==> src/rtl/prediction_stat_tracker.sv <==
// Per-predictor accuracy tracker for the SP/LHP/GHP predictors: in-flight prediction FIFO,
// saturating stat counts and one-hot trend decodes scored on branch resolution.
module prediction_stat_tracker #(
   parameter int unsigned STAT_COUNTER_WIDTH = 5,
   parameter int unsigned MISS_PENALTY       = 2,
   parameter int unsigned QUEUE_DEPTH        = 4
) (
   input  logic                          clk,
   input  logic                          rst_n,
   input  logic                          pred_valid,
   output logic                          pred_ready,
   input  logic                          SP_prediction,
   input  logic                          LHP_prediction,
   input  logic                          GHP_prediction,
   input  logic                          resolve_valid,
   input  logic                          resolve_taken,
   input  logic                          flush,
   output logic [STAT_COUNTER_WIDTH-1:0] SP_stat_count,
   output logic [STAT_COUNTER_WIDTH-1:0] LHP_stat_count,
   output logic [STAT_COUNTER_WIDTH-1:0] GHP_stat_count,
   output logic [3:0]                    SP_trend_decode,
   output logic [3:0]                    LHP_trend_decode,
   output logic [3:0]                    GHP_trend_decode,
   output logic                          underflow_err
);

   localparam int unsigned W    = STAT_COUNTER_WIDTH;
   localparam int unsigned PtrW = $clog2(QUEUE_DEPTH);
   localparam int unsigned CntW = PtrW + 1;
   localparam logic [W-1:0] StatMax = '1;
   localparam logic [W:0]   Penalty = (W+1)'(MISS_PENALTY);

   // Entry layout: bit2 = SP, bit1 = LHP, bit0 = GHP; predictor index i maps to bit 2-i.
   logic [2:0]      fifo_mem [QUEUE_DEPTH];
   logic [PtrW-1:0] wr_ptr_q, wr_ptr_d;
   logic [PtrW-1:0] rd_ptr_q, rd_ptr_d;
   logic [CntW-1:0] occ_q, occ_d;
   logic [W-1:0]    stat_q [3];
   logic [W-1:0]    stat_d [3];
   logic [2:0]      hist_q [3];
   logic [2:0]      hist_d [3];
   logic [3:0]      trend_q [3];
   logic [3:0]      trend_d [3];
   logic            underflow_q, underflow_d;

   logic            empty, full, push, pop;
   logic [2:0]      head, pred_bits;
   logic            correct [3];
   logic [W:0]      diff [3];
   logic [1:0]      ones [3];

   assign empty      = (occ_q == '0);
   assign full       = (occ_q == CntW'(QUEUE_DEPTH));
   assign pred_ready = !full;
   // Flush drops a same-cycle push; a pop on an empty FIFO is an underflow, not a bypass.
   assign push       = pred_valid && !full && !flush;
   assign pop        = resolve_valid && !empty;
   assign head       = fifo_mem[rd_ptr_q];
   assign pred_bits  = {SP_prediction, LHP_prediction, GHP_prediction};

   always_comb begin
      wr_ptr_d    = wr_ptr_q;
      rd_ptr_d    = rd_ptr_q;
      occ_d       = occ_q;
      underflow_d = underflow_q | (resolve_valid & empty);
      if (flush) begin
         wr_ptr_d = '0;
         rd_ptr_d = '0;
         occ_d    = '0;
      end else begin
         if (push) wr_ptr_d = wr_ptr_q + PtrW'(1);
         if (pop)  rd_ptr_d = rd_ptr_q + PtrW'(1);
         occ_d = occ_q + CntW'(push) - CntW'(pop);
      end
   end

   always_comb begin
      for (int i = 0; i < 3; i++) begin
         correct[i] = (head[2-i] == resolve_taken);
         diff[i]    = {1'b0, stat_q[i]} - Penalty;
         stat_d[i]  = stat_q[i];
         hist_d[i]  = hist_q[i];
         if (pop) begin
            hist_d[i] = {hist_q[i][1:0], correct[i]};
            if (correct[i]) begin
               if (stat_q[i] != StatMax) stat_d[i] = stat_q[i] + W'(1);
            end else begin
               // Borrow out of the W+1 bit difference means the count would go negative.
               stat_d[i] = diff[i][W] ? '0 : diff[i][W-1:0];
            end
         end
         ones[i]    = {1'b0, hist_d[i][0]} + {1'b0, hist_d[i][1]} + {1'b0, hist_d[i][2]};
         trend_d[i] = 4'b0001 << ones[i];
      end
   end

   always_ff @(posedge clk) begin
      if (!rst_n) begin
         wr_ptr_q    <= '0;
         rd_ptr_q    <= '0;
         occ_q       <= '0;
         underflow_q <= 1'b0;
         for (int i = 0; i < 3; i++) begin
            stat_q[i]  <= '0;
            hist_q[i]  <= 3'b000;
            trend_q[i] <= 4'b0001;
         end
      end else begin
         wr_ptr_q    <= wr_ptr_d;
         rd_ptr_q    <= rd_ptr_d;
         occ_q       <= occ_d;
         underflow_q <= underflow_d;
         for (int i = 0; i < 3; i++) begin
            stat_q[i]  <= stat_d[i];
            hist_q[i]  <= hist_d[i];
            trend_q[i] <= trend_d[i];
         end
      end
   end

   // Storage needs no reset: occupancy gates every read.
   always_ff @(posedge clk) begin
      if (rst_n && push) fifo_mem[wr_ptr_q] <= pred_bits;
   end

   assign SP_stat_count    = stat_q[0];
   assign LHP_stat_count   = stat_q[1];
   assign GHP_stat_count   = stat_q[2];
   assign SP_trend_decode  = trend_q[0];
   assign LHP_trend_decode = trend_q[1];
   assign GHP_trend_decode = trend_q[2];
   assign underflow_err    = underflow_q;

endmodule

==> config.mk <==
export PLATFORM = asap7
export DESIGN_NAME = prediction_stat_tracker
export DESIGN_NICKNAME = d
export VERILOG_FILES = /design/src/rtl/prediction_stat_tracker.sv
export SDC_FILE = /design/constraint.sdc
export NUM_CORES = 1
export LEC_CHECK = 0
export BUFFER_PORTS_ARGS = -buffer_cell BUFx2_ASAP7_75t_R
export CAP_MARGIN = 10
export CORE_ASPECT_RATIO = 1.1
export CORE_MARGIN = 1
export CORE_UTILIZATION = 50
export CORNER = TC
export DETAILED_ROUTE_END_ITERATION = 7
export GPL_TIMING_DRIVEN = 0
export PLACE_DENSITY = 0.68
export SYNTH_ARGS = -nofsm -noshare
export SYNTH_HDL_FRONTEND = slang
export SYNTH_SLANG_ARGS = --single-unit
==> constraint.sdc <==
# times in ps, capacitances in fF
create_clock -name clk -period 408 [get_ports clk]
set_input_delay 61.2 -clock clk [delete_from_list [all_inputs] [get_ports clk]]
set_output_delay 61.2 -clock clk [all_outputs]
set_load 10 [all_outputs]
* Yosys cells after proc, flatten, opt, wreduce, memory -nomap -nowiden *
Memory sizes are Yosys's and may differ from the RTL's. A register that Yosys moved wholly into a read port is not among the register bits.
Index checks and enable logic that the tools add are counted.

word-level totals
  register bits = 8
  output and inout port bits = 29
  memory bits (writable) = 48
  memories kept = 4

cells by class
  shifts and indexed selects = 3
  reductions and logical operators = 9
  eq/ne operators = 7
  $add $sub $neg = 16
  bitwise logic cells = 12
  muxes and demuxes = 30

memory list
  memory    words  width  read ports  clocked after Yosys merged registers in  wr ports  RTL line  text
  stat_q    3      5      3           0                                        3         38        logic [W-1:0] stat_q [3];
  fifo_mem  4      3      1           1                                        1         34        logic [2:0] fifo_mem [QUEUE_DEPTH];
  trend_q   3      4      3           0                                        3         42        logic [3:0] trend_q [3];
  hist_q    3      3      3           0                                        3         40        logic [2:0] hist_q [3];

operator list
  kind                                              number
  2-to-1 mux 5 bit                                  15
  2-to-1 mux 3 bit                                  6
  subtractor 5 x 2 -> 6 bit, second input constant  3
  adder 5 x 1 -> 5 bit, second input constant       3
  inequality test 5 bit, second input constant      3
  2-to-1 mux 4 bit                                  3
  << shifter 1 x 2 -> 4 bit, first input constant   3
  OR 1 bit                                          10
  adder 1 x 1 -> 2 bit                              3
  adder 2 x 1 -> 2 bit                              3
  adder 2 x 1 -> 2 bit, second input constant       2
  logical AND 1 bit                                 4
  2-to-1 mux 1 bit                                  4
  2-to-1 mux 2 bit                                  2
  adder 3 x 1 -> 3 bit                              1
  equality test 1 bit                               3
  equality test 3 bit, second input constant        1
  logical NOT 1 bit                                 3
  logical NOT 3 bit                                 1
  subtractor 3 x 1 -> 3 bit                         1
  OR reduction 2 bit                                1
  bitwise AND 1 bit                                 1
  NOT 1 bit                                         1

* Longest topological paths before layout *
Gate-level depths: netlist (run 1).

  depth after elaboration = 8
  gate-level depth with buffers = 9
  gate-level depth less buffers = 9

* Worst setup path before layout (run 1) *
OpenSTA, ideal clock, no wires.

  kind = register -> register
  start point = register (tool-made name)
  end point = memory trend_q[1][2] (netlist: trend_q[0][6])
  buffers on the path = 0
  arrival time = 354.0 ps
  required time = 387.6 ps
  slack = 33.7 ps
  cell stages (with the launch flop) = 10
  period minus slack after synthesis = 374.3 ps
  path through = DFFHQNx1 AND2x2 AO21x1 AND3x1 OR3x1 AND2x2 AO21x1 FAx1 INVx1 AND3x1

RTL lines
  element        RTL line
  end, declared  42

==> flow_metrics.env, run 1 <==
export IMPL_cts_made_buffers=9
export IMPL_finalCritPeriodShare_pct=96.2
export IMPL_setup_viol=0
export IMPL_hpwl_um=622
export IMPL_skew_ps=5.44
export IMPL_cp_max_fo=7
export IMPL_cts_hold_fix_buffers=0
export IMPL_grt_ovfl_total=0
export IMPL_yosysSeqAreaShare_pct=36.6
export IMPL_fin_cells=486
export IMPL_coreArea_um2=91.2
export IMPL_power_total_mw=0.389
export IMPL_portBuffers=36
export IMPL_gp_congestion=0.540
export IMPL_cts_tree="built"
export IMPL_grt_max_degree=11
export IMPL_path_class="reg -> reg"
export IMPL_nNetsFinal=420
export IMPL_synth_area_um2=46.2
export IMPL_vias=3170
export IMPL_place_area_um2=51.0
export IMPL_postCtsSetupBuffers=0
export IMPL_cpPeakStageDelay_ps=80
export IMPL_drc=0
export IMPL_routed_wl_m3_um=409
export IMPL_final_cell_mix="BUFx2 (59), DFFHQNx1 (57), INVx1 (44), AND2x2 (31), AO21x1 (25)"
export IMPL_start_util_pct=50.6
export IMPL_timing_fmax_mhz=2550
export IMPL_areaGrowthSynthToFinish_pct=13.7
export IMPL_endpoint="trend_q[0][6]"
export IMPL_r2r_end="trend_q[0][6]"
export IMPL_grt_pass1_vias=3103
export IMPL_drt_pass1_iterations=2
export IMPL_place_ws_ps=2.21
export IMPL_slew_headroom_pct=78.4
export IMPL_track_usage_pct=7.80
export IMPL_stdcell_area_um2=52.5
export IMPL_max_cap_violations=0
export IMPL_slew_violations=0
export IMPL_hp_class="in -> reg"
export IMPL_htree_levels=3
export IMPL_nFillCells=514
export IMPL_final_core_util_pct=57.6
export IMPL_avgSynthCellArea_um2=0.128
export IMPL_die_area_um2=135
export IMPL_rsz0062_at_grt="false"
export IMPL_drive_gt1_share_pct=40.3
export IMPL_status="finished, final reports clean"
export IMPL_syn_nets=373
export IMPL_finalCriticalPeriod_ps=392
export IMPL_dieHeight_um=12.1
export IMPL_crit_chain="AND2x2 -> AO21x2 -> AND3x1 -> OR3x2 -> AND2x4 -> AO21x1 -> FAx1 -> INVx1 -> AND3x1"
export IMPL_yosysWarnings=4
export IMPL_num_rows=37
export IMPL_critPathTopFamily="simple AND/OR/NAND/NOR gates"
export IMPL_cp_arrival_ps=441
export IMPL_critical_path_buf_inv_count=1
export IMPL_grt_pass1_wl_um=1380
export IMPL_worst_ep_required_time_ps=456
export IMPL_reg2regPathDepth=9
export IMPL_setup_slack_ps=15.6
export IMPL_start_kind="flip-flop"
export IMPL_path_common_cell="AND3x1"
export IMPL_ys_types=31
export IMPL_netlist_instances=361
export IMPL_whs_ps=22.5
export IMPL_final_hold_viol_count=0
export IMPL_viasPerCell=6.52
export IMPL_m4WireLength_um=69
export IMPL_drt_total_wl_um=804
export IMPL_drt_m2_wl_um=300
export IMPL_r2r_slack_ps=16
export IMPL_p_leak_nw=49.9
export IMPL_power_density_nw_per_um2=7400
export IMPL_path_depth=9
export IMPL_cts_sinks=58
export IMPL_clock_latency_ps=62
export IMPL_clockBufferDepth=2
export IMPL_ios=38
export IMPL_ant_nets=0
export IMPL_die_w_um=11.2
export IMPL_ir_drop_mv=2.09
export IMPL_wl_per_cell_um=1.65
export IMPL_clk_pin_slew_ps=28
export IMPL_cts_resized=0
export IMPL_finalSetupTns_ps=0
export IMPL_mostFrequentLayoutCell="BUFx2"
export IMPL_end_kind="flip-flop"
export IMPL_root_buffer="BUFx2"
export IMPL_crit_path_top_delay_cell="DFFHQNx2"
export IMPL_placed_cells_incl_taps=471
export IMPL_worst_slew_pin_slew_ps=69.0
export IMPL_ys_ff_latch=58
export IMPL_drt_iter0_markers=44
export IMPL_antenna_cells=0
[cell type report]
type                    count  area (um2)  share of cell area (%)
plain buffers              13       0.948                    1.81
clock buffers              14        1.28                    2.44
clock inverters             1      0.0729                   0.139
inverters                  47        2.13                    4.05
multi-input cells         243        26.4                    50.2
flip-flops and latches     58        16.9                    32.2
well taps                  74        2.16                    4.11
repair buffers             36        2.62                    5.00
[registers in the layout, summed over array words and instances, names as in the netlist, named ones only]
name / cells
underflow_err: 1
fifo_mem: 12
stat_q: 15
rd_ptr_q: 2
hist_q: 9
wr_ptr_q: 2
occ_q: 3
trend_q: 12
[worst reg2reg max path, stage by stage, from the launching register on]
cell and delay [ps]:
DFFHQNx2 80, AND2x2 32, AO21x2 31, AND3x1 22, OR3x2 45, AND2x4 27
AO21x1 28, FAx1 64, INVx1 24, AND3x1 27
[report_power, final]
part / internal [mW] / switching [mW] / leakage, nW
Combinational: 0.0382 / 0.0540 / 35.7
Sequential: 0.182 / 0.00594 / 12.8
Clock: 0.0488 / 0.0594 / 1.48
[synth_stat cells]
cell type / number / area share [%]
AND2x2: 33 / 6.3
OA21x2: 23 / 5.1
DFFHQNx1: 58 / 37
INVx2: 2 / 0.25
AO21x2: 1 / 0.22
AOI21x1: 8 / 2.0
NOR2x1: 22 / 4.2
AND3x1: 24 / 4.5
OAI21x1: 8 / 2.0
OR2x2: 6 / 1.1
FAx1: 3 / 1.3
XNOR2x1: 3 / 1.1
INVx1: 44 / 4.2
AO21x1: 26 / 4.9
AO211x2: 4 / 2.0
OA33x2: 3 / 0.95
OA221x2: 3 / 1.5
OA31x2: 2 / 0.95
OR3x1: 13 / 2.5
AOI221x1: 6 / 2.7
OA211x2: 15 / 3.8
INVx3: 1 / 0.16
OR4x1: 4 / 0.88
AND4x1: 2 / 0.44
NAND2x1: 21 / 4.0
OR5x1: 1 / 0.25
AO221x1: 2 / 0.63
AO32x1: 2 / 0.51
BUFx2: 13 / 2.1
XNOR2x2: 5 / 1.7
AOI211x1: 3 / 1.1
[routing by layer]
metal / part of all wire (%) / GRT usage [%]
M3: 51 / 16.0
M2: 37 / 16.7
M7: 0 / 0
M5: 3.0 / 2.64
M4: 8.6 / 2.77
M6: 0 / 0
[logic make-up (layout without fill, tap and decap cells)]
logic type | Yosys count | count (layout) | share of synthesized area [%]
adders and majority gates | 3 | 3 | 1.33
AOI/OAI and AO/OA | 106 | 106 | 28.4
xor gates and xnor gates | 8 | 8 | 2.87
and+or+nand+nor | 126 | 126 | 24.1
buffers and inverters | 60 | 111 | 6.63
DFF | 58 | 58 | 36.6
[how the worst min path moves through the flow]
stage	startpoint	endpoint	slack, ps	cells after the start
after floorplan	fifo_mem[3][0]	fifo_mem[3][0]	59	1
after global placement	fifo_mem[3][1]	fifo_mem[3][1]	60	1
after detailed placement	fifo_mem[3][2]	fifo_mem[3][2]	61	1
after CTS	GHP_prediction	fifo_mem[3][0]	21	3
after global routing	SP_prediction	fifo_mem[3][2]	16	3
final	GHP_prediction	fifo_mem[3][0]	23	3
No activity file was read; power rests on OpenSTA's default activity.
==> inputs of run 2 (changes only) <==
--- a/config.mk
+++ b/config.mk
@@ -9,11 +9,11 @@
 export CAP_MARGIN = 10
 export CORE_ASPECT_RATIO = 1.1
 export CORE_MARGIN = 1
-export CORE_UTILIZATION = 50
+export CORE_UTILIZATION = 40
 export CORNER = TC
 export DETAILED_ROUTE_END_ITERATION = 7
 export GPL_TIMING_DRIVEN = 0
-export PLACE_DENSITY = 0.68
+export PLACE_DENSITY = 0.57
 export SYNTH_ARGS = -nofsm -noshare
 export SYNTH_HDL_FRONTEND = slang
 export SYNTH_SLANG_ARGS = --single-unit
==> run 2 against run 1 <==
Die area is 21% higher. Worst hold slack gained 0.86 ps. Clock-buffer cell count up 1. Via count grew 3.5%. First-iteration DRC count rose by 66%. Cell count rose by 2.7%. Sequential share of layout area decreased by 0.87 points. Sequential power barely moved. Combinational power increased by 3.7%. Clock power increased by 59%.
==> flow_metrics.env, run 2 (synthesis results as in run 1) <==
export IMPL_status="finished, final reports clean"
export IMPL_vias=3280
export IMPL_seq_area_um2=16.9
export IMPL_rsz0062_at_grt="false"
export IMPL_top_regs="stat_q x15, fifo_mem x12, trend_q x12"
export IMPL_start_kind="flip-flop"
export IMPL_final_cell_mix="DFFHQNx1 (57), BUFx2 (50), INVx1 (44), AND2x2 (33), AO21x1 (25)"
export IMPL_end_kind="flip-flop"
export IMPL_coreArea_um2=113
export IMPL_cts_tree="built"
export IMPL_finalCriticalPeriod_ps=391
export IMPL_path_class="reg -> reg"
export IMPL_slew_violations=0
export IMPL_wl_per_cell_um=1.75
export IMPL_htree_levels=3
export IMPL_clk_pin_slew_ps=21
export IMPL_cpPeakStageDelay_ps=77
export IMPL_setup_viol=0
export IMPL_worst_slew_pin_slew_ps=68.4
export IMPL_grt_ovfl_total=0
export IMPL_dieHeight_um=13.3
export IMPL_cts_made_buffers=9
export IMPL_track_usage_pct=6.94
export IMPL_antenna_cells=0
export IMPL_grt_pass1_wl_um=1450
export IMPL_drc=0
export IMPL_timing_fmax_mhz=2560
export IMPL_crit_path_top_delay_cell="DFFHQNx2"
export IMPL_ir_drop_mv=3.53
export IMPL_final_hold_viol_count=0
export IMPL_multi_input_area_um2=26.3
export IMPL_highest_layer="M5"
export IMPL_drt_iter0_markers=73
export IMPL_power_total_mw=0.456
export IMPL_skew_ps=3.56
export IMPL_die_w_um=12.2
export IMPL_worst_ep_required_time_ps=458
export IMPL_grt_pass1_vias=3137
export IMPL_areaGrowthSynthToFinish_pct=16.9
export IMPL_m4WireLength_um=56
export IMPL_gp_congestion=0.521
export IMPL_mostFrequentLayoutCell="DFFHQNx1"
export IMPL_drt_total_wl_um=875
export IMPL_whs_ps=23.4
export IMPL_max_cap_violations=0
export IMPL_clockBufferDepth=2
export IMPL_largest_reg_flops=15
export IMPL_nFillCells=612
export IMPL_drive_gt1_share_pct=41.0
export IMPL_viasPerCell=6.57
export IMPL_hp_class="in -> reg"
export IMPL_drt_m2_wl_um=340
export IMPL_grt_max_degree=11
export IMPL_drt_pass1_iterations=3
export IMPL_root_buffer="BUFx4"
export IMPL_regMostFlops="stat_q"
export IMPL_routed_wl_m3_um=448
export IMPL_clock_latency_ps=62
export IMPL_nNetsFinal=424
export IMPL_start_util_pct=40.9
export IMPL_hpwl_um=659
export IMPL_portBuffers=36
export IMPL_finalCritPeriodShare_pct=95.9
export IMPL_crit_chain="AND2x2 -> AO21x2 -> AND3x1 -> OR3x2 -> AND2x2 -> AO21x1 -> FAx1 -> BUFx3 -> INVx1 -> AND3x1"
export IMPL_cts_sinks=58
export IMPL_p_leak_nw=52.0
export IMPL_cp_max_fo=6
export IMPL_num_rows=41
export IMPL_cp_arrival_ps=441
export IMPL_slew_headroom_pct=78.6
export IMPL_power_density_nw_per_um2=8450
export IMPL_ios=38
export IMPL_die_area_um2=162
export IMPL_ant_nets=0
-- run 2: cell types whose count changed in the layout (fill, tap and decap cells not counted), sizes merged --
cell	delta
BUF	+5
-- run 2: path summary, 6_finish.rpt --
| check | start | to | slack (ps) | depth (start not counted) |
|---|---|---|---|---|
| hold / removal | SP_prediction | fifo_mem[3][2] | 23 | 3 |
| setup reg to reg | flip-flop | trend_q[0][6] | 17 | 10 |
| setup / recovery | flip-flop | trend_q[0][6] | 17 | 10 |
| hold reg to reg | fifo_mem[3][2] | fifo_mem[3][2] | 61 | 1 |
-- run 2: layer usage --
layer  global-route usage, %  vias to the layer above
M1                         -                     1337
M2                      14.7                     1795
M3                      14.1                      114
M4                      2.27                       34
M5                      2.77                        0
M6                         0                        0
M7                         0                        -
-- run 2: worst max-delay path: cells and delay by family (launching register included) --
kind | cells | cell delay (ps)
compound gates | 2 | 59
fa+ha+maj | 1 | 54
buf+inv | 2 | 36
flops | 1 | 77
simple gates | 5 | 151
-- run 2: final cells by class --
cell class / count / share of cell area, %
multi-input cells: 243 / 48.7
flip-flops and latches: 58 / 31.4
repair buffers: 40 / 5.51
well taps: 82 / 4.43
clock buffers: 15 / 4.16
inverters: 47 / 3.92
plain buffers: 13 / 1.76
clock inverters: 1 / 0.135
-- run 2: what timing repair did --
action,in CTS,in global routing
setup buffers,0,4
endpoints found under the setup margin,2,5
hold buffers,0,0
resized for setup,1,3
pin swaps,2,3
-- run 2: stage by stage --
stage,utilization (%),std cells,TNS [ps],area [um2],setup slack [ps]
3_5_place_dp,45.3,479,-11.4,51.2,-6.82
5_1_grt,47.8,499,0,54.0,1.84
4_1_cts,47.4,495,0,53.5,6.65
2_1_floorplan,-,361,0,46.2,33.7
6_report,47.8,499,0,54.0,16.8
3_3_place_gp,45.3,479,-2.98,51.2,-2.84
-- run 2: power by group --
group | switching [mW] | internal [mW] | total (mW)
clock | 0.0643 | 0.108 | 0.172
sequential | 0.00574 | 0.183 | 0.188
combinational | 0.0551 | 0.0405 | 0.0957
==> inputs of run 3 (changes only) <==
--- a/config.mk
+++ b/config.mk
@@ -13,7 +13,7 @@
 export CORNER = TC
 export DETAILED_ROUTE_END_ITERATION = 7
 export GPL_TIMING_DRIVEN = 0
-export PLACE_DENSITY = 0.57
+export PLACE_DENSITY = 0.72
 export SYNTH_ARGS = -nofsm -noshare
 export SYNTH_HDL_FRONTEND = slang
 export SYNTH_SLANG_ARGS = --single-unit
==> run 3 against run 2 <==
Non-clock buffer count is 2 lower. Clock skew is 0.23 ps lower. Sequential share of layout area is 0.20 points higher. Critical path type unchanged. Clock-buffer cell count is 2 lower. Sequential power hardly changed.
==> flow_metrics.env, run 3 (synthesis results as in run 1) <==
export IMPL_drc=0
export IMPL_grt_max_degree=12
export IMPL_grt_pass1_vias=2979
export IMPL_dieHeight_um=13.3
export IMPL_rsz0062_at_grt="false"
export IMPL_cpPeakStageDelay_ps=75
export IMPL_clockBufferDepth=2
export IMPL_hold_end="fifo_mem[3][2]"
export IMPL_final_hold_viol_count=0
export IMPL_status="finished, final reports clean"
export IMPL_cp_max_fo=6
export IMPL_place_area_um2=51.2
export IMPL_wl_per_cell_um=1.65
export IMPL_drive_gt1_share_pct=40.0
export IMPL_mostFrequentLayoutCell="DFFHQNx1"
export IMPL_areaGrowthSynthToFinish_pct=16.1
export IMPL_drt_total_wl_um=818
export IMPL_p_leak_nw=51.5
export IMPL_start_util_pct=40.9
export IMPL_placed_cells_incl_taps=479
export IMPL_die_w_um=12.2
export IMPL_viasPerCell=6.54
export IMPL_drt_iter0_markers=100
export IMPL_p_sw_mw=0.130
export IMPL_critical_path_buf_inv_count=1
export IMPL_r2r_slack_ps=10
export IMPL_regMostFlops="stat_q"
export IMPL_ant_nets=0
export IMPL_portBuffers=36
export IMPL_r2r_end="trend_q[0][6]"
export IMPL_ir_drop_mv=4.60
export IMPL_timing_fmax_mhz=2510
export IMPL_fin_cells=497
export IMPL_finalCriticalPeriod_ps=398
export IMPL_cp_arrival_ps=449
export IMPL_p_clk_share_pct=37.4
export IMPL_vias=3249
export IMPL_m4WireLength_um=60
export IMPL_crit_chain="AND2x2 -> AO21x1 -> AND3x1 -> OR3x1 -> AND2x2 -> AO21x1 -> FAx1 -> INVx1 -> AND3x1"
export IMPL_worst_ep_required_time_ps=458
export IMPL_slew_headroom_pct=77.9
export IMPL_final_cell_mix="DFFHQNx1 (57), BUFx2 (49), INVx1 (44), AND2x2 (33), AO21x1 (26)"
export IMPL_power_total_mw=0.449
export IMPL_clk_pin_slew_ps=21
export IMPL_hpwl_um=617
export IMPL_cts_made_buffers=9
export IMPL_critPathTopFamily="simple AND/OR/NAND/NOR gates"
export IMPL_track_usage_pct=6.35
export IMPL_clock_latency_ps=63
export IMPL_internal_power_mw=0.319
export IMPL_root_buffer="BUFx4"
export IMPL_start_kind="flip-flop"
export IMPL_die_area_um2=162
export IMPL_p_comb_share_pct=20.7
export IMPL_switching_share_pct=28.9
export IMPL_finalCritPeriodShare_pct=97.6
export IMPL_nFillCells=574
export IMPL_ios=38
export IMPL_stdcell_area_um2=53.6
export IMPL_seq_area_um2=16.9
export IMPL_reg2regPathDepth=9
export IMPL_gp_congestion=0.553
export IMPL_routed_wl_m3_um=418
export IMPL_worst_slew_pin_slew_ps=70.7
export IMPL_largest_reg_flops=15
export IMPL_multi_input_area_um2=26.2
export IMPL_max_cap_violations=0
export IMPL_coreArea_um2=113
export IMPL_slew_violations=0
export IMPL_antenna_cells=0
export IMPL_htree_levels=3
export IMPL_grt_pass1_wl_um=1350
export IMPL_hold_depth=3
export IMPL_crit_path_top_delay_cell="DFFHQNx2"
export IMPL_end_kind="flip-flop"
export IMPL_skew_ps=3.33
export IMPL_cts_sinks=58
export IMPL_num_rows=41
export IMPL_seqPwrFrac_pct=41.9
export IMPL_finalSetupTns_ps=0
export IMPL_drt_m2_wl_um=314
export IMPL_cts_hold_fix_buffers=0
export IMPL_grt_ovfl_total=0
export IMPL_hp_class="in -> reg"
export IMPL_min_from="SP_prediction"
export IMPL_setup_viol=0
export IMPL_cts_tree="built"
export IMPL_power_density_nw_per_um2=8380
export IMPL_top_regs="stat_q x15, fifo_mem x12, trend_q x12"
export IMPL_drt_pass1_iterations=4
export IMPL_nNetsFinal=422
export IMPL_path_class="reg -> reg"
## run 3: cell count changes in the layout (fill, tap and decap cells not counted)
| cell | previous run | this run |
|---|---|---|
| BUFx10 | 4 | 3 |
| INVx5 | 0 | 2 |
| OR3x2 | 1 | 0 |
| AO21x2 | 2 | 1 |
| BUFx2 | 50 | 49 |
| AO21x1 | 25 | 26 |
| BUFx3 | 4 | 2 |
| NAND2x2 | 1 | 0 |
| OR3x1 | 12 | 13 |
| NAND2x1 | 20 | 21 |
## run 3: cell type report
| class | count | share of cell area, % |
|---|---|---|
| clock buffers | 13 | 3.67 |
| multi-input cells | 243 | 48.9 |
| flip-flops and latches | 58 | 31.6 |
| repair buffers | 38 | 5.22 |
| inverters | 47 | 3.94 |
| plain buffers | 13 | 1.77 |
| well taps | 82 | 4.46 |
| clock inverters | 3 | 0.517 |
## run 3: worst max path at each step
| stage | endpoint | slack (ps) | depth (start not counted) |
|---|---|---|---|
| floorplan | trend_q[0][6] | 34 | 9 |
| global placement | trend_q[0][6] | 8 | 9 |
| detailed placement | trend_q[0][6] | 2 | 9 |
| CTS | trend_q[0][6] | 4 | 9 |
| global route | trend_q[0][6] | 0.5 | 9 |
| finish | trend_q[0][6] | 10 | 9 |
## run 3: power groups by stage
stage	Sequential [mW]	Combinational, mW	Clock (mW)
final	0.188	0.0930	0.168
after global routing	0.189	0.0968	0.175
after CTS	0.188	0.0921	0.169
after detailed placement	0.195	0.0919	0
after floorplan	0.195	0.0792	0
after global placement	0.195	0.0909	0
## run 3: tightest hold or removal path, delay by kind of cell
kind / cells / cell delay (ps)
and+or+nand+nor: 1 / 12
AOI/OAI and AO/OA: 1 / 8
buffers and inverters: 1 / 19
## run 3: repair_timing
| action | 4_1_cts | 5_1_grt |
|---|---|---|
| gates resized for setup | 0 | 1 |
| setup buffers | 0 | 2 |
| endpoints found under the setup margin | 0 | 3 |
## run 3: through the flow
stage / util [%] / hold WS [ps] / setup WS, ps
finish: 47.5 / 22.3 / 9.76
global route: 47.5 / 19.2 / 0.453
CTS: 47.3 / 20.8 / 3.74
detailed placement: 45.3 / 61.0 / 2.43
global placement: 45.3 / 60.5 / 8.48
floorplan: - / 58.8 / 33.7
## run 3: routing by layer
metal	part of all wire, %	track usage, %
M6	0	0
M4	7.3	2.39
M3	51	12.8
M7	0	0
M5	3.1	2.41
M2	38	13.4
